This run uses the IHP SG13G2 PDK with a modified .lib file. The gates' delay, capacitance and power values were changed, so the results differ from those of the original IHP SG13G2. The other PDK files (.lef, .gds, wire RC) are unchanged.

===== config.mk =====
export PLATFORM = ihp-sg13g2
export DESIGN_NAME = counter_sched
export DESIGN_NICKNAME = d
export VERILOG_FILES = /design/src/rtl/counter_sched.sv
export SDC_FILE = /design/constraint.sdc
export NUM_CORES = 1
export LEC_CHECK = 0
export BUFFER_PORTS_ARGS = -buffer_cell sg13g2_buf_2
export CAP_MARGIN = 20
export CORE_MARGIN = 20
export CORE_UTILIZATION = 55
export CTS_CLUSTER_DIAMETER = 40
export DETAILED_ROUTE_END_ITERATION = 16
export LIB_FILES = /design/modified/sg13g2_stdcell_typ_1p20V_25C.lib
export PLACE_DENSITY = 0.87
export SYNTH_ARGS = -nofsm -noshare
export SYNTH_HDL_FRONTEND = slang
export SYNTH_SLANG_ARGS = --single-unit
export TNS_END_PERCENT = 5

===== constraint.sdc =====
create_clock -name clk -period 1.24 [get_ports clk]
set_input_delay 0.186 -clock clk [delete_from_list [all_inputs] [get_ports clk]]
set_output_delay 0.186 -clock clk [all_outputs]
set_load 0.02 [all_outputs]

===== src/rtl/counter_sched.sv =====
// Round-robin scheduler that shares one loadable counter between two requesters:
// it loads each job's start value, runs len increments and returns the final count.
module counter_sched #(
   parameter int WIDTH = 8
) (
   input  logic             clk,
   input  logic             rst,
   input  logic             req0_valid,
   output logic             req0_ready,
   input  logic [WIDTH-1:0] req0_start,
   input  logic [WIDTH-1:0] req0_len,
   input  logic             req1_valid,
   output logic             req1_ready,
   input  logic [WIDTH-1:0] req1_start,
   input  logic [WIDTH-1:0] req1_len,
   output logic             rsp_valid,
   input  logic             rsp_ready,
   output logic             rsp_id,
   output logic [WIDTH-1:0] rsp_value,
   output logic             cnt_load,
   output logic             cnt_en,
   output logic             cnt_oe,
   output logic [WIDTH-1:0] cnt_load_data,
   input  logic [WIDTH-1:0] cnt_q,
   output logic             busy,
   output logic             owner
);

   typedef enum logic [1:0] {IDLE, LOAD, RUN, RESP} state_t;

   state_t           state_q, state_d;
   logic             last_q, last_d;
   logic             owner_q, owner_d;
   logic [WIDTH-1:0] start_q, start_d;
   logic [WIDTH-1:0] len_q, len_d;
   logic [WIDTH-1:0] remaining_q, remaining_d;
   logic             grant0, grant1;

   // last_q names the requester served most recently, so a tie goes to the other one.
   // Grants are suppressed while rst is high so reset beats an acceptance.
   always_comb begin
      grant0 = 1'b0;
      grant1 = 1'b0;
      if (state_q == IDLE && !rst) begin
         if (req0_valid && req1_valid) begin
            grant0 = last_q;
            grant1 = !last_q;
         end else begin
            grant0 = req0_valid;
            grant1 = req1_valid;
         end
      end
   end

   always_comb begin
      state_d     = state_q;
      last_d      = last_q;
      owner_d     = owner_q;
      start_d     = start_q;
      len_d       = len_q;
      remaining_d = remaining_q;
      case (state_q)
         IDLE: begin
            if (grant0 || grant1) begin
               owner_d = grant1;
               last_d  = grant1;
               start_d = grant1 ? req1_start : req0_start;
               len_d   = grant1 ? req1_len : req0_len;
               state_d = LOAD;
            end
         end
         LOAD: begin
            if (len_q == '0) begin
               state_d = RESP;
            end else begin
               state_d     = RUN;
               remaining_d = len_q;
            end
         end
         RUN: begin
            remaining_d = remaining_q - WIDTH'(1);
            if (remaining_q == WIDTH'(1)) state_d = RESP;
         end
         RESP: begin
            if (rsp_ready) state_d = IDLE;
         end
         default: state_d = IDLE;
      endcase
   end

   always_ff @(posedge clk) begin
      if (rst) begin
         state_q     <= IDLE;
         last_q      <= 1'b1;
         owner_q     <= 1'b0;
         start_q     <= '0;
         len_q       <= '0;
         remaining_q <= '0;
      end else begin
         state_q     <= state_d;
         last_q      <= last_d;
         owner_q     <= owner_d;
         start_q     <= start_d;
         len_q       <= len_d;
         remaining_q <= remaining_d;
      end
   end

   // Counter controls decode straight from the state register; the counter is frozen in RESP.
   assign req0_ready    = grant0;
   assign req1_ready    = grant1;
   assign cnt_load      = (state_q == LOAD);
   assign cnt_load_data = (state_q == LOAD) ? start_q : '0;
   assign cnt_en        = (state_q == RUN);
   assign cnt_oe        = (state_q != IDLE);
   assign rsp_valid     = (state_q == RESP);
   assign rsp_id        = (state_q == RESP) && owner_q;
   assign rsp_value     = (state_q == RESP) ? cnt_q : '0;
   assign busy          = (state_q != IDLE);
   assign owner         = owner_q;

endmodule

===== ihp-sg13g2_excerpts/config.mk =====
# From ihp-sg13g2/config.mk (excerpt)
# The design's config.mk overrides what is set with ?=.
export DONT_USE_CELLS += \
sg13g2_lgcp_1 \
sg13g2_sighold \
sg13g2_slgcp_1 \
sg13g2_dfrbp_2
export IO_PLACER_V ?= Metal2
export IO_PLACER_H ?= Metal3
export CORE_MARGIN ?= 17.5
export PLACE_DENSITY ?= 0.65
export MIN_ROUTING_LAYER    ?= Metal2
export MAX_ROUTING_LAYER    ?= Metal5

===== ihp-sg13g2_excerpts/tech.lef =====
# From ihp-sg13g2/lef/sg13g2_tech.lef (excerpt)
LAYER Metal2
  TYPE ROUTING ;
  DIRECTION VERTICAL ;
  PITCH 0.48 ;
  WIDTH 0.20 ;
END Metal2
LAYER Metal3
  TYPE ROUTING ;
  DIRECTION HORIZONTAL ;
  PITCH 0.42 ;
  WIDTH 0.20 ;
END Metal3
LAYER Metal4
  TYPE ROUTING ;
  DIRECTION VERTICAL ;
  PITCH 0.48 ;
  WIDTH 0.20 ;
END Metal4
LAYER Metal5
  TYPE ROUTING ;
  DIRECTION HORIZONTAL ;
  PITCH 0.42 ;
  WIDTH 0.20 ;
END Metal5
# From ihp-sg13g2/lef/sg13g2_stdcell.lef (excerpt)
SITE CoreSite
  CLASS CORE ;
  SIZE 0.48 BY 3.78 ;
END CoreSite

===== ihp-sg13g2_excerpts/setRC.tcl =====
# From ihp-sg13g2/setRC.tcl (excerpt)
# Resistance in kohm and capacitance in pF, per um of wire. Final timing uses extracted values instead.
set_layer_rc -layer Metal2 -resistance 2.53519E-03 -capacitance 1.69121E-04
set_layer_rc -layer Metal3 -resistance 1.54329E-03 -capacitance 1.82832E-04
set_layer_rc -layer Metal4 -resistance 6.31424E-04 -capacitance 1.66454E-04
set_layer_rc -layer Metal5 -resistance 6.84051E-04 -capacitance 8.57431E-05
set_wire_rc -signal -resistance 2.07259E-03 -capacitance 1.73072E-04
set_wire_rc -clock -resistance 2.48603E-03 -capacitance 1.44812E-04

===== ihp-sg13g2_excerpts/modified/cells.lib =====
/* modified .lib (not the original values) */
/* Excerpt of the modified library that the flow read. Cells: for some kinds of gate, the type with
   the most instances after synthesis (run 1). It also covers part of the worst setup path after
   layout (run 1). Some of that path's arcs have their delay table, with only the index points near
   the path's slews and loads. The other tables are samples, cut to their first index points. Other
   cells, attributes and tables are omitted. */
/* /design/modified/sg13g2_stdcell_typ_1p20V_25C.lib (modified) */
library (sg13g2_stdcell_typ_1p20V_25C) {
  delay_model : table_lookup;
  capacitive_load_unit (1,pf);
  leakage_power_unit : "1pW";
  time_unit : "1ns";
  voltage_unit : "1V";
  nom_voltage : 1.2;
  power_lut_template (POWER_7x7ds1) {
    variable_1 : input_transition_time;
    variable_2 : total_output_net_capacitance;
  }
  lu_table_template (TIMING_DELAY_7x7ds1) {
    variable_1 : input_net_transition;
    variable_2 : total_output_net_capacitance;
  }
  power_lut_template (passive_POWER_7x1ds1) {
    variable_1 : input_transition_time;
  }
  cell (sg13g2_a21oi_1) {
    area : 9.072;
    cell_leakage_power : 222.085;
    pin (Y) {
      direction : "output";
      function : "!((A1*A2)+B1)";
      timing () {
        related_pin : "A1";
        timing_sense : negative_unate;
        timing_type : combinational;
        cell_rise (TIMING_DELAY_7x7ds1) {
          index_1 ("0.0186, 0.0966, 0.174");
          index_2 ("0.001, 0.0234, 0.039");
          values ( \
            "0.0342444, 0.130453, 0.196177", \
            "0.0530329, 0.154148, 0.220182", \
            "0.0633177, 0.17407, 0.240944" \
          );
        }
      }
      internal_power () {
        related_pin : "B1";
        rise_power (POWER_7x7ds1) {
          index_1 ("0.0186, 0.0966");
          index_2 ("0.001, 0.0234, 0.039");
          values ( \
            "0.00216068, 0.00259179, 0.00255202", \
            "0.00210341, 0.00235201, 0.00239829" \
          );
        }
      }
    }
    pin (A1) {
      direction : "input";
      capacitance : 0.00394824;
    }
    pin (A2) {
      direction : "input";
      capacitance : 0.00399483;
    }
    pin (B1) {
      direction : "input";
      capacitance : 0.00377056;
    }
  }
  cell (sg13g2_and2_1) {
    area : 9.072;
    cell_leakage_power : 144.491;
    pin (X) {
      direction : "output";
      function : "(A*B)";
      timing () {
        related_pin : "B";
        timing_sense : positive_unate;
        timing_type : combinational;
        cell_rise (TIMING_DELAY_7x7ds1) {
          index_1 ("0.0966, 0.174, 0.3294");
          index_2 ("0.001, 0.0234");
          values ( \
            "0.0569979, 0.0959918", \
            "0.0688016, 0.108466", \
            "0.0858278, 0.126906" \
          );
        }
      }
    }
    pin (A) {
      direction : "input";
      capacitance : 0.00277139;
    }
    pin (B) {
      direction : "input";
      capacitance : 0.00276437;
    }
  }
  cell (sg13g2_buf_1) {
    area : 7.2576;
    cell_leakage_power : 148.928;
    pin (X) {
      direction : "output";
      function : "A";
    }
    pin (A) {
      direction : "input";
      capacitance : 0.00310084;
    }
  }
  cell (sg13g2_buf_2) {
    area : 9.072;
    pin (X) {
      direction : "output";
      function : "A";
      timing () {
        related_pin : "A";
        timing_sense : positive_unate;
        timing_type : combinational;
        cell_rise (TIMING_DELAY_7x7ds1) {
          index_1 ("0.0186, 0.0966, 0.174");
          index_2 ("0.001, 0.0468, 0.078");
          values ( \
            "0.0364444, 0.0820313, 0.110479", \
            "0.0607805, 0.10707, 0.135486", \
            "0.0765265, 0.123779, 0.152238" \
          );
        }
      }
    }
    pin (A) {
      direction : "input";
      capacitance : 0.00358839;
    }
  }
  cell (sg13g2_dfrbpq_1) {
    area : 48.9888;
    cell_leakage_power : 490.095;
    pin (Q) {
      direction : "output";
      function : "IQ";
      timing () {
        related_pin : "CLK";
        timing_sense : non_unate;
        timing_type : rising_edge;
        cell_fall (TIMING_DELAY_7x7ds1) {
          index_1 ("0.0186, 0.0966");
          index_2 ("0.0234, 0.039");
          values ( \
            "0.121288, 0.141364", \
            "0.143175, 0.16333" \
          );
        }
      }
    }
    pin (CLK) {
      direction : "input";
      capacitance : 0.00304665;
      internal_power () {
        rise_power (passive_POWER_7x1ds1) {
          index_1 ("0.0186, 0.0966, 0.174");
          values ( \
            "0.00629668, 0.00607648, 0.00609153" \
          );
        }
      }
    }
    pin (D) {
      direction : "input";
      capacitance : 0.00156158;
    }
    pin (RESET_B) {
      direction : "input";
      capacitance : 0.00559533;
    }
    ff (IQ,IQN) {
      clear : "RESET_B'";
      clocked_on : "CLK";
      next_state : "D";
    }
  }
  cell (sg13g2_inv_1) {
    area : 5.4432;
    cell_leakage_power : 122.226;
    pin (Y) {
      direction : "output";
      function : "!(A)";
      timing () {
        related_pin : "A";
        timing_sense : negative_unate;
        timing_type : combinational;
        cell_rise (TIMING_DELAY_7x7ds1) {
          index_1 ("0.0186, 0.0966");
          index_2 ("0.0234, 0.039, 0.0648");
          values ( \
            "0.0653706, 0.0986655, 0.153627", \
            "0.0980818, 0.132703, 0.187842" \
          );
        }
      }
    }
    pin (A) {
      direction : "input";
      capacitance : 0.00263805;
    }
  }
  cell (sg13g2_mux2_1) {
    area : 18.144;
    cell_leakage_power : 270.973;
    pin (X) {
      direction : "output";
      function : "(!S*A0)+(S*A1)";
      timing () {
        related_pin : "A0";
        timing_sense : positive_unate;
        timing_type : combinational;
        cell_rise (TIMING_DELAY_7x7ds1) {
          index_1 ("0.0186, 0.0966, 0.174");
          index_2 ("0.001, 0.0234, 0.039");
          values ( \
            "0.06221, 0.117818, 0.152772", \
            "0.0901744, 0.146045, 0.181074", \
            "0.109204, 0.165778, 0.20092" \
          );
        }
      }
    }
    pin (A0) {
      direction : "input";
      capacitance : 0.0035313;
    }
    pin (A1) {
      direction : "input";
      capacitance : 0.00366345;
    }
    pin (S) {
      direction : "input";
      capacitance : 0.00641389;
    }
  }
  cell (sg13g2_nand2b_1) {
    area : 9.072;
    pin (Y) {
      direction : "output";
      function : "!(!A_N*B)";
      timing () {
        related_pin : "A_N";
        timing_sense : positive_unate;
        timing_type : combinational;
        cell_fall (TIMING_DELAY_7x7ds1) {
          index_1 ("0.0186, 0.0966, 0.174");
          index_2 ("0.001, 0.0234");
          values ( \
            "0.0507467, 0.128536", \
            "0.0768351, 0.155104", \
            "0.0930204, 0.17153" \
          );
        }
      }
    }
    pin (A_N) {
      direction : "input";
      capacitance : 0.00244398;
    }
    pin (B) {
      direction : "input";
      capacitance : 0.00329765;
    }
  }
  cell (sg13g2_nand4_1) {
    area : 10.8864;
    cell_leakage_power : 104.392;
    pin (Y) {
      direction : "output";
      function : "!(A*B*C*D)";
    }
    pin (A) {
      direction : "input";
      capacitance : 0.00312942;
    }
    pin (B) {
      direction : "input";
      capacitance : 0.00328127;
    }
    pin (C) {
      direction : "input";
      capacitance : 0.00330169;
    }
    pin (D) {
      direction : "input";
      capacitance : 0.00326928;
    }
  }
  cell (sg13g2_nor3_1) {
    area : 9.072;
    cell_leakage_power : 86.5265;
    pin (Y) {
      direction : "output";
      function : "!(A+B+C)";
      timing () {
        related_pin : "A";
        timing_sense : negative_unate;
        timing_type : combinational;
        cell_rise (TIMING_DELAY_7x7ds1) {
          index_1 ("0.0186, 0.0966");
          index_2 ("0.001, 0.0234");
          values ( \
            "0.052969, 0.190165", \
            "0.0706146, 0.209059" \
          );
        }
      }
    }
    pin (A) {
      direction : "input";
      capacitance : 0.00310131;
    }
    pin (B) {
      direction : "input";
      capacitance : 0.00311293;
    }
    pin (C) {
      direction : "input";
      capacitance : 0.00298572;
    }
  }
  cell (sg13g2_o21ai_1) {
    area : 9.072;
    cell_leakage_power : 174.763;
    pin (Y) {
      direction : "output";
      function : "!((A1+A2)*B1)";
      timing () {
        related_pin : "A1";
        timing_sense : negative_unate;
        timing_type : combinational;
        cell_rise (TIMING_DELAY_7x7ds1) {
          index_1 ("0.0186, 0.0966");
          index_2 ("0.001, 0.0234");
          values ( \
            "0.0621626, 0.207973", \
            "0.0886739, 0.23811" \
          );
        }
      }
      internal_power () {
        related_pin : "B1";
        rise_power (POWER_7x7ds1) {
          index_1 ("0.0186, 0.0966");
          index_2 ("0.001, 0.0234, 0.039");
          values ( \
            "0.00153626, 0.00200214, 0.00199522", \
            "0.00139714, 0.00178803, 0.00182338" \
          );
        }
      }
    }
    pin (A1) {
      direction : "input";
      capacitance : 0.00333783;
    }
    pin (A2) {
      direction : "input";
      capacitance : 0.00330719;
    }
    pin (B1) {
      direction : "input";
      capacitance : 0.00317753;
    }
  }
  cell (sg13g2_or4_1) {
    area : 14.5152;
    cell_leakage_power : 129.073;
    pin (X) {
      direction : "output";
      function : "(A+B+C+D)";
      timing () {
        related_pin : "A";
        timing_sense : positive_unate;
        timing_type : combinational;
        cell_rise (TIMING_DELAY_7x7ds1) {
          index_1 ("0.0186, 0.0966");
          index_2 ("0.001, 0.0234");
          values ( \
            "0.052689, 0.107009", \
            "0.0862914, 0.140492" \
          );
        }
      }
    }
    pin (A) {
      direction : "input";
      capacitance : 0.00292427;
    }
    pin (B) {
      direction : "input";
      capacitance : 0.00282178;
    }
    pin (C) {
      direction : "input";
      capacitance : 0.00278476;
    }
    pin (D) {
      direction : "input";
      capacitance : 0.00269199;
    }
  }
  cell (sg13g2_tiehi) {
    area : 7.2576;
    cell_leakage_power : 60.9694;
    pin (L_HI) {
      direction : "output";
      function : "1";
    }
  }
}

The following results are with the modified .lib, not the original.
== Cells and area after synthesis (run 1), for the excerpt's cell types ==
Instances and area
  o21ai_1: number 37, total area 335.7 µm²
  dfrbpq_1: number 28, total area 1371.7 µm²
  a21oi_1: number 28, total area 254.0 µm²
  inv_1: number 23, total area 125.2 µm²
  nand4_1: number 19, total area 206.8 µm²
  and2_1: number 18, total area 163.3 µm²
  nor3_1: number 9, total area 81.6 µm²
  buf_1: number 8, total area 58.1 µm²
  nand2b_1: number 3, total area 27.2 µm²
  mux2_1: number 1, total area 18.1 µm²
  or4_1: number 1, total area 14.5 µm²
  buf_2: number 1, total area 9.1 µm²
  tiehi: number 1, total area 7.3 µm²
  other types (15): number 37, total area 449.9 µm²
  all cells: number 214, total area 3122.5 µm²

== Cell delays on the worst setup path of the routed design (run 1) ==
Extracted parasitics: loads include the wires, and delays are computed at the effective capacitance, not at the whole load.
Launch
  path kind: flip-flop to output port
  clock arrival at the launching flip-flop: 0.1280 ns
Arcs
  dfrbpq_1: arc CLK to Q, edge in and out rise to fall, input wire delay 0.0000 ns, input slew 0.0307 ns, fanout 7, load capacitance 0.0374 pF, cell delay 0.1421 ns, output arrival 0.2702 ns
  nand2b_1: arc A_N to Y, edge in and out fall to fall, input wire delay 0.0010 ns, input slew 0.0697 ns, fanout 3, load capacitance 0.0134 pF, cell delay 0.1111 ns, output arrival 0.3823 ns
  inv_1: arc A to Y, edge in and out fall to rise, input wire delay 0.0002 ns, input slew 0.0757 ns, fanout 8, load capacitance 0.0450 pF, cell delay 0.1358 ns, output arrival 0.5182 ns
  buf_1: arc A to X, edge in and out rise to rise, input wire delay 0.0013 ns, input slew 0.1447 ns, fanout 8, load capacitance 0.0421 pF, cell delay 0.1392 ns, output arrival 0.6587 ns
  and2_1: arc B to X, edge in and out rise to rise, input wire delay 0.0004 ns, input slew 0.1151 ns, fanout 1, load capacitance 0.0043 pF, cell delay 0.0656 ns, output arrival 0.7248 ns
  buf_2: arc A to X, edge in and out rise to rise, input wire delay 0.0000 ns, input slew 0.0184 ns, fanout 1, load capacitance 0.0265 pF, cell delay 0.0614 ns, output arrival 0.7862 ns
At the end point
  arrival time: 0.7867 ns
  data required time: 1.0540 ns
  setup slack: 0.2673 ns

The following results are with the modified .lib, not the original.
==> results of run 1 <==
[metal layers]
layer   share of wire  global-route usage  up-vias
Metal5              0                   0        -
Metal4          0.024                   0        0
Metal3           0.43              0.1157       33
Metal2           0.54              0.1937      789
Metal1              -                   -      957
[final timing paths]
kind	start	end	slack, ps	cells after the start
min reg2reg	remaining_q[6]$_SDFFE_PP0P_	remaining_q[6]$_SDFFE_PP0P_	190	2
min	rsp_ready	state_q[1]$_SDFFE_PP0P_	150	2
max	state_q[1]$_SDFFE_PP0P_	cnt_load_data[5]	270	5
max reg2reg	state_q[1]$_SDFFE_PP0P_	start_q[1]$_SDFFE_PP0P_	400	6
[flip-flops by register name (all words and copies together) (netlist names)]
register     flops
owner            1
len_q            8
state_q          2
start_q          8
last_q           1
remaining_q      8
[Yosys cell counts, types with 3 or more instances]
cell type  number
a21oi_1        28
and2_1         18
and3_1          4
buf_1           8
buf_8           4
dfrbpq_1       28
inv_1          23
nand2_1         4
nand2b_1        3
nand4_1        19
nor2_1          6
nor3_1          9
nor4_1          3
o21ai_1        37
[stage by stage]
stage / area, sq um / hold slack, ps / total power [mW]
after CTS: 3952 / 146.0 / 1.745
after global placement: 3879 / 187.8 / 1.371
final: 3952 / 153.1 / 1.739
after detailed placement: 3879 / 187.7 / 1.383
after floorplan: 3319 / 172.4 / 1.229
after global routing: 3952 / 150.2 / 1.849
[layout make-up]
class / instances / share of cell area
Multi-Input combinational cell: 147 / 0.3613
Sequential cell: 28 / 0.3471
Timing Repair Buffer: 86 / 0.1901
Tie cell: 28 / 0.05142
Inverter: 23 / 0.03168
Clock buffer: 5 / 0.01837
[worst max-delay path: cells and delay by family, from the launching register on]
family | cells | cell delay [ps]
AND/OR/NAND/NOR | 2 | 180
flip-flops | 1 | 140
buffers and inverters | 3 | 340
[kinds of logic after synthesis]
kind of cell / count (synthesis) / share of synthesized area
compound gates: 71 / 0.2132
mux: 1 / 0.005811
other cells: 1 / 0.002324
simple gates: 75 / 0.2382
buf+inv: 38 / 0.1011
flops: 28 / 0.4393
[where the power goes]
group / total [mW] / switching (mW) / internal, mW
Clock: 0.356 / 0.204 / 0.152
Combinational: 0.519 / 0.327 / 0.192
Sequential: 0.864 / 0.0718 / 0.792
Total: 1.74 / 0.603 / 1.14
==> qor.txt, run 1 <==
Antenna Nets Post-Route - 0
CTS Buffer Depth - 2
max-fanout violation count - 0
TritonCTS clock tree - built
DR WL Metal3 - 3123 um
setup ws final - 267.3 ps
cell count after synthesis - 214
input/output buffers - 69
initial antenna violation count - 0
Crit Path Class - reg -> out
Core Region - 5378 sq um
area grow syn2layout - 26.55%
yosys warns - 1
non-filler cells, final - 317
final wirelength - 7180 um
endpoints failing hold - 0
TAP cells - 0
highest-count cells in the layout ignoring fill and taps - buf_2, o21ai_1, a21oi_1, dfrbpq_1, tiehi
largest net degree at the start of global routing - 9
worst vdd ir - 3.164 mV
Clk pin slew, worst setup/hold paths - 30 ps
share of post-route cells with drive strength above 1 - 0.2429
PwrDens - 440.1 nW/um^2
Critical Path RT - 1050 ps
die area - 13310 sq um
routed len/inst - 22.65 um
largest cells by area after synthesis - dfrbpq_1, o21ai_1, a21oi_1
area leader, netlist - dfrbpq_1
vias in the first global route - 1812
crit share post-route - 0.7844
commonest non-fill, non-tap cell in the layout - buf_2
H-tree depth - 2
root buffer cell - buf_4
Die Wd - 115.4 um
RD Place Congestion - 0.6144
CTS Buf Count - 5
setup bufs post-CTS - 0
Primary FF master, synth - dfrbpq_1
Metal2 WL - 3881 um
Lkg Pwr - 123.2 nW
Slew Viols, Final - 0
average vias per placed instance - 5.612
clock sinks - 28
Chip Height - 115.4 um
final core occ - 0.7348
dpl ws - 338.1 ps
MaxCap Viol Count - 0
Initial Util - 0.5806
First-pass DRT Iterations - 4
Core Rows - 19
hold crit path type - in -> reg
CP arrival - 790 ps
area of the multi-input gates - 1428 sq um
first-pass GRT wire length - 11250 um
fin crit period - 972.7 ps
Critical Path Start Type - flip-flop
fmax - 1.028 GHz
Metal4 WL - 175 um
fill cell count - 264
Setup TNS - 0 ps
mean area per synthesized cell - 14.59 sq um
CP max FO - 8
n_diodes - 0
placed instance count - 312
Slew headroom - 0.9072
routed vias - 1779
CP Cell Sequence - nand2b_1 -> inv_1 -> buf_1 -> and2_1 -> buf_2
Post-CTS Resized - 0
final number of setup-violating endpoints - 0
IO Count - 70
GRT overflow - 0
post-synth top area share - 0.4393
worst-margin pin slew - 232.7 ps
Hold-fix buffers, CTS - 0
DRC violations left - 0
Seq/Total Area, Yosys - 0.4393
Layout Nets - 364
crit end category - primary output
gr usage total - 0.07487
worst-skew pair later-pin latency - 130 ps
unrepaired setup endpoints after global routing - no
Crit path largest cell delay - 140 ps
Sequential cell area - 1372 sq um
Slowest-stage cell, CP - dfrbpq_1
flops & latches, synth - 28
Cell variety after synth - 28
DP Wirelength - 5808 um
status - completed
Post-Syn Area - 3123 sq um
clock skew - 2.829 ps
initial drt markers - 95
(Power assumes the default switching activity.)
==> inputs of run 2 (changes only) <==
--- a/config.mk
+++ b/config.mk
@@ -8,11 +8,11 @@
 export BUFFER_PORTS_ARGS = -buffer_cell sg13g2_buf_2
 export CAP_MARGIN = 20
 export CORE_MARGIN = 20
-export CORE_UTILIZATION = 55
+export CORE_UTILIZATION = 46
 export CTS_CLUSTER_DIAMETER = 40
 export DETAILED_ROUTE_END_ITERATION = 16
 export LIB_FILES = /design/modified/sg13g2_stdcell_typ_1p20V_25C.lib
-export PLACE_DENSITY = 0.87
+export PLACE_DENSITY = 0.78
 export SYNTH_ARGS = -nofsm -noshare
 export SYNTH_HDL_FRONTEND = slang
 export SYNTH_SLANG_ARGS = --single-unit
==> constraint.sdc (replaced) <==
create_clock -name clk -period 0.8 [get_ports clk]
set_input_delay 0.12 -clock clk [delete_from_list [all_inputs] [get_ports clk]]
set_output_delay 0.12 -clock clk [all_outputs]
set_load 0.02 [all_outputs]
The following results are with the modified .lib, not the original.
==> qor.txt, run 2 (synthesis results as in run 1) <==
commonest non-fill, non-tap cell in the layout - buf_2
gr usage total - 0.07197 (-0.002900)
dpl ws - 47.70 ps (-290.4 ps)
share of post-route cells with drive strength above 1 - 0.2719 (+0.02900)
highest-count cells in the layout ignoring fill and taps - buf_2, o21ai_1, a21oi_1, tiehi, dfrbpq_1
CP Cell Sequence - nor3_2 -> buf_2 -> buf_1 -> and3_1 -> buf_2
Slowest-stage cell, CP - dfrbpq_2
Chip Height - 122.4 um (+6.1%)
first-pass GRT wire length - 11610 um (+3.3%)
fin crit period - 741.4 ps
CTS Buf Count - 5 (unchanged)
CP arrival - 620 ps (-170 ps)
crit share post-route - 0.9268
fmax - 1.349 GHz
final wirelength - 7392 um (+3.0%)
TAP cells - 0 (unchanged)
Slew headroom - 0.9119 (+0.004666)
area grow syn2layout - 30.97%
Core Region - 6516 sq um (+21%)
Lkg Pwr - 189.8 nW (+54%)
largest registers - len_q x8, remaining_q x8, start_q x8
Slew Viols, Final - 0 (unchanged)
worst-skew pair later-pin latency - 130 ps (about the same)
DP Wirelength - 6131 um (+5.6%)
non-filler cells, final - 331 (+4.4%)
RD Place Congestion - 0.5953 (-3.1%)
Critical Path Start Type - flip-flop
initial antenna violation count - 0 (unchanged)
clock share of power - 0.197 (-0.008)
sw frac - 0.3456 (-0.001223)
Power Internal - 1.813 mW (+60%)
fill cell count - 361 (+37%)
final instance area - 4090 sq um (+3.5%)
crit-path most repeated cell - buf_2
First-pass DRT Iterations - 4 (unchanged)
register share of total power - 0.485 (-0.012)
unrepaired setup endpoints after global routing - no
GRT overflow - 0 (unchanged)
CTS Buffer Depth - 2 (unchanged)
Comb pwr share - 0.318 (+0.020)
Crit path largest cell delay - 130 ps (about the same)
NetSw - 957.5 uW (+59%)
MaxCap Viol Count - 0 (unchanged)
root buffer cell - buf_4
largest net degree at the start of global routing - 9 (unchanged)
clock sinks - 28 (unchanged)
input/output buffers - 69 (unchanged)
setup ws final - 58.57 ps (-208.7 ps)
status - completed
final number of setup-violating endpoints - 0 (unchanged)
worst reg2reg setup slack - 80 ps (-320 ps)
average vias per placed instance - 5.565 (-0.84%)
placed instance count - 322 (+3.2%)
worst vdd ir - 4.762 mV (+51%)
hold crit path type - in -> reg
endpoints failing hold - 0 (unchanged)
routed vias - 1842 (+3.5%)
TritonCTS clock tree - built
worst-margin pin slew - 221.0 ps (-11.70 ps)
n_diodes - 0 (unchanged)
IO Count - 70 (unchanged)
final core occ - 0.6277 (-0.1071)
clock skew - 0.7799 ps (-2.049 ps)
Die Wd - 122.4 um (+6.1%)
Antenna Nets Post-Route - 0 (unchanged)
routed len/inst - 22.33 um (-1.4%)
Initial Util - 0.4793 (-0.1014)
H-tree depth - 2 (unchanged)
CP max FO - 7 (-1)
Hold-fix buffers, CTS - 0 (unchanged)
initial drt markers - 107 (+13%)
Layout Nets - 378 (+3.8%)
Core Rows - 21 (+2)
PwrDens - 677.4 nW/um^2 (+54%)
DRC violations left - 0 (unchanged)
Clk pin slew, worst setup/hold paths - 30 ps (about the same)
max-fanout violation count - 0 (unchanged)
Area after DPL - 3959 sq um (+2.1%)
Critical Path RT - 680 ps (-370 ps)
crit end category - primary output
die area - 14980 sq um (+13%)
Crit Path Class - reg -> out
Setup TNS - 0 ps (unchanged)
vias in the first global route - 1907 (+5.2%)
-- run 2: cell count changes in the layout (fill, tap and decap cells not counted), moves of 2 or more --
cell and change:
dfrbpq_2 +2, buf_1 +6, buf_4 +2, dfrbpq_1 -2, buf_2 +6
-- run 2: area by class of cell --
type / instances / area, sq um / share of cell area
multi-input cells: 147 / 1435 / 0.3509
flip-flops and latches: 28 / 1375 / 0.3363
repair buffers: 100 / 878.2 / 0.2147
tie cells: 28 / 203.2 / 0.04969
inverters: 23 / 125.2 / 0.03061
clock buffers: 5 / 72.58 / 0.01775
-- run 2: worst paths after layout --
path | startpoint | endpoint | cells past startpoint
min reg2reg | remaining_q[3]$_SDFFE_PP0P_ | remaining_q[3]$_SDFFE_PP0P_ | 2
max reg2reg | state_q[0]$_SDFFE_PP0P_ | len_q[6]$_SDFFE_PP0P_ | 7
min | rsp_ready | state_q[1]$_SDFFE_PP0P_ | 2
max | state_q[0]$_SDFFE_PP0P_ | req0_ready | 5
-- run 2: power by group through the flow --
stage	logic (mW)	registers [mW]	clock network, mW
2_1_floorplan	0.585	1.32	0
3_3_place_gp	0.831	1.34	0
3_5_place_dp	0.843	1.35	0
4_1_cts	0.856	1.34	0.571
5_1_grt	0.979	1.36	0.624
6_report	0.882	1.34	0.546
-- run 2: stage by stage --
stage / power [mW] / hold slack, ps
final: 2.770 / 82.41
after global routing: 2.965 / 74.13
after CTS: 2.769 / 75.75
after detailed placement: 2.193 / 187.2
after global placement: 2.174 / 184.4
after floorplan: 1.905 / 166.2
-- run 2: timing repair --
item,4_1_cts,5_1_grt
gates resized for setup,3,8
pin swaps,1,2
setup buffers,2,2
endpoints found under the setup margin,1,19
-- run 2: routing by layer --
| metal | track usage | vias up | wire [um] |
|---|---|---|---|
| Metal1 | - | 982 | - |
| Metal2 | 0.1785 | 818 | 3913 |
| Metal3 | 0.1166 | 40 | 3293 |
| Metal4 | 0 | 2 | 177 |
| Metal5 | 0 | - | 9 |
-- run 2: worst max-delay path, delay by kind of cell (launching register included) --
family	cells	cell delay (ps)
buffers and inverters	3	200
and+or+nand+nor	2	170
DFF	1	130
==> inputs of run 3 (changes only) <==
--- a/config.mk
+++ b/config.mk
@@ -11,7 +11,9 @@
 export CORE_UTILIZATION = 46
 export CTS_CLUSTER_DIAMETER = 40
 export DETAILED_ROUTE_END_ITERATION = 16
+export GPL_ROUTABILITY_DRIVEN = 0
 export LIB_FILES = /design/modified/sg13g2_stdcell_typ_1p20V_25C.lib
+export MAX_ROUTING_LAYER = Metal4
 export PLACE_DENSITY = 0.78
 export SYNTH_ARGS = -nofsm -noshare
 export SYNTH_HDL_FRONTEND = slang
The following results are with the modified .lib, not the original.
==> qor.txt, run 3 (synthesis results as in run 1) <==
routed len/inst - 22.40 um (+0.32%)
Layout Nets - 378 (unchanged)
routed vias - 1813 (-1.6%)
Die Wd - 122.4 um (unchanged)
CP arrival - 630 ps (about the same)
CTS Buffer Depth - 2 (unchanged)
worst reg2reg setup slack - 50 ps (-30 ps)
average vias per placed instance - 5.477 (-1.6%)
r2r worst-path depth - 4 (-3)
unrepaired setup endpoints after global routing - yes
Clk pin slew, worst setup/hold paths - 30 ps (about the same)
endpoints failing hold - 0 (unchanged)
H-tree depth - 2 (unchanged)
root buffer cell - buf_4
WHS Endpoint - state_q[1]$_SDFFE_PP0P_
Antenna Nets Post-Route - 0 (unchanged)
Slew headroom - 0.9114 (about the same)
crit-path most repeated cell - buf_1
initial antenna violation count - 0 (unchanged)
gr usage total - 0.1006 (+0.02865)
clock skew - 1.172 ps (+0.3917 ps)
max-fanout violation count - 0 (unchanged)
setup ws final - 52.00 ps (-6.566 ps)
vias in the first global route - 1924 (+0.89%)
GRT overflow - 0 (unchanged)
CP max FO - 7 (unchanged)
n_diodes - 0 (unchanged)
R2R Path End - remaining_q[4]$_SDFFE_PP0P_
IO Count - 70 (unchanged)
Slew Viols, Final - 0 (unchanged)
fin crit period - 748.0 ps (+6.566 ps)
Metal4 usage - 0 (unchanged)
Hold Startpoint - rsp_ready
PwrDens - 677.9 nW/um^2 (about the same)
placed instance count - 322 (unchanged)
largest net degree at the start of global routing - 9 (unchanged)
First-pass DRT Iterations - 4 (unchanged)
Most Crowded Layer GR - Metal2
final number of setup-violating endpoints - 0 (unchanged)
crit share post-route - 0.9350 (+0.008207)
largest registers - len_q x8, remaining_q x8, start_q x8
Core Region - 6516 sq um (unchanged)
Slowest-stage cell, CP - dfrbpq_2
final core occ - 0.6271 (about the same)
Worst R2R Start - len_q[0]$_SDFFE_PP0P_
first-pass GRT wire length - 11690 um (+0.68%)
Critical Path Start Type - flip-flop
die area - 14980 sq um (unchanged)
DP Wirelength - 6131 um (unchanged)
Core Rows - 21 (unchanged)
hold crit path type - in -> reg
non-filler cells, final - 331 (unchanged)
initial drt markers - 122 (+14%)
crit end category - primary output
Metal3 Use GR - 0.1162 (-0.0004932)
clock sinks - 28 (unchanged)
Crit Path Class - reg -> out
TritonCTS clock tree - built
dpl ws - 47.70 ps (unchanged)
share of post-route cells with drive strength above 1 - 0.2659 (-0.006042)
GR Util Metal2 - 0.1808 (+0.002272)
commonest non-fill, non-tap cell in the layout - buf_2
input/output buffers - 69 (unchanged)
Chip Height - 122.4 um (unchanged)
MaxCap Viol Count - 0 (unchanged)
fmax - 1.337 GHz (-0.88%)
WHS - 80.24 ps (-2.173 ps)
final wirelength - 7416 um (+0.32%)
worst-skew pair later-pin latency - 130 ps (about the same)
Lkg Pwr - 189.6 nW (-0.11%)
Worst Hold Path Cells - 2 (unchanged)
worst vdd ir - 4.767 mV (about the same)
worst-margin pin slew - 222.0 ps (+1.059 ps)
Critical Path RT - 680 ps (about the same)
CP Cell Sequence - nor3_2 -> buf_1 -> buf_1 -> and3_1 -> buf_2
Crit path largest cell delay - 130 ps (about the same)
DRC violations left - 0 (unchanged)
TAP cells - 0 (unchanged)
area grow syn2layout - 30.85% (about the same)
CTS Buf Count - 5 (unchanged)
highest-count cells in the layout ignoring fill and taps - buf_2, o21ai_1, a21oi_1, tiehi, dfrbpq_1
Initial Util - 0.4793 (unchanged)
Hold-fix buffers, CTS - 0 (unchanged)
status - completed
[run 3: cell types whose count changed in the layout (fill, tap and decap cells not counted)]
cell,delta
buf_2,-1
buf_1,+1
a21o_2,-1
a21o_1,+1
[run 3: worst max-delay path by stage]
stage / startpoint / to / cells after the start / slack (ps)
floorplan: rst / len_q[7]$_SDFFE_PP0P_ / 7 / 100
global route: len_q[0]$_SDFFE_PP0P_ / remaining_q[4]$_SDFFE_PP0P_ / 4 / -10
finish: state_q[0]$_SDFFE_PP0P_ / req0_ready / 5 / 50
CTS: state_q[0]$_SDFFE_PP0P_ / req1_ready / 5 / 20
global placement: rst / start_q[4]$_SDFFE_PP0P_ / 7 / 70
detailed placement: rst / start_q[4]$_SDFFE_PP0P_ / 7 / 50
[run 3: worst max-delay path: cells and delay by family (launching register included)]
kind	cells	cell delay, ps
DFF	1	130
buffers and inverters	3	200
and+or+nand+nor	2	170
[run 3: repair_timing]
| action | in CTS | in global routing |
|---|---|---|
| setup buffers | 2 | 2 |
| gates resized for setup | 3 | 6 |
| pin swaps | 1 | 2 |
| setup endpoints to repair | 1 | 20 |
[run 3: area by class of cell]
| class | count | area [sq um] |
|---|---|---|
| Tie cell | 28 | 203.2 |
| Clock buffer | 5 | 72.58 |
| Sequential cell | 28 | 1375 |
| Multi-Input combinational cell | 147 | 1433 |
| Inverter | 23 | 125.2 |
| Timing Repair Buffer | 100 | 876.4 |
| Fill cell | 362 | 2429 |
[run 3: per-stage QoR]
step                total power [mW]  setup TNS (ps)  instance area (sq um)
floorplan                      1.905               0                   3319
global placement               2.174               0                   3959
detailed placement             2.193               0                   3959
CTS                            2.769               0                   4050
global route                   2.962          -20.99                   4086
finish                         2.770               0                   4086
[run 3: power by group]
part | total [mW] | internal, mW | switching [mW]
Sequential | 1.34 | 1.23 | 0.113
Combinational | 0.877 | 0.344 | 0.533
Clock | 0.549 | 0.235 | 0.314
[run 3: routing by layer]
layer	vias to the layer above	routed length [um]
Metal5	-	0
Metal4	0	149
Metal3	28	3310
Metal2	802	3957
Metal1	983	-
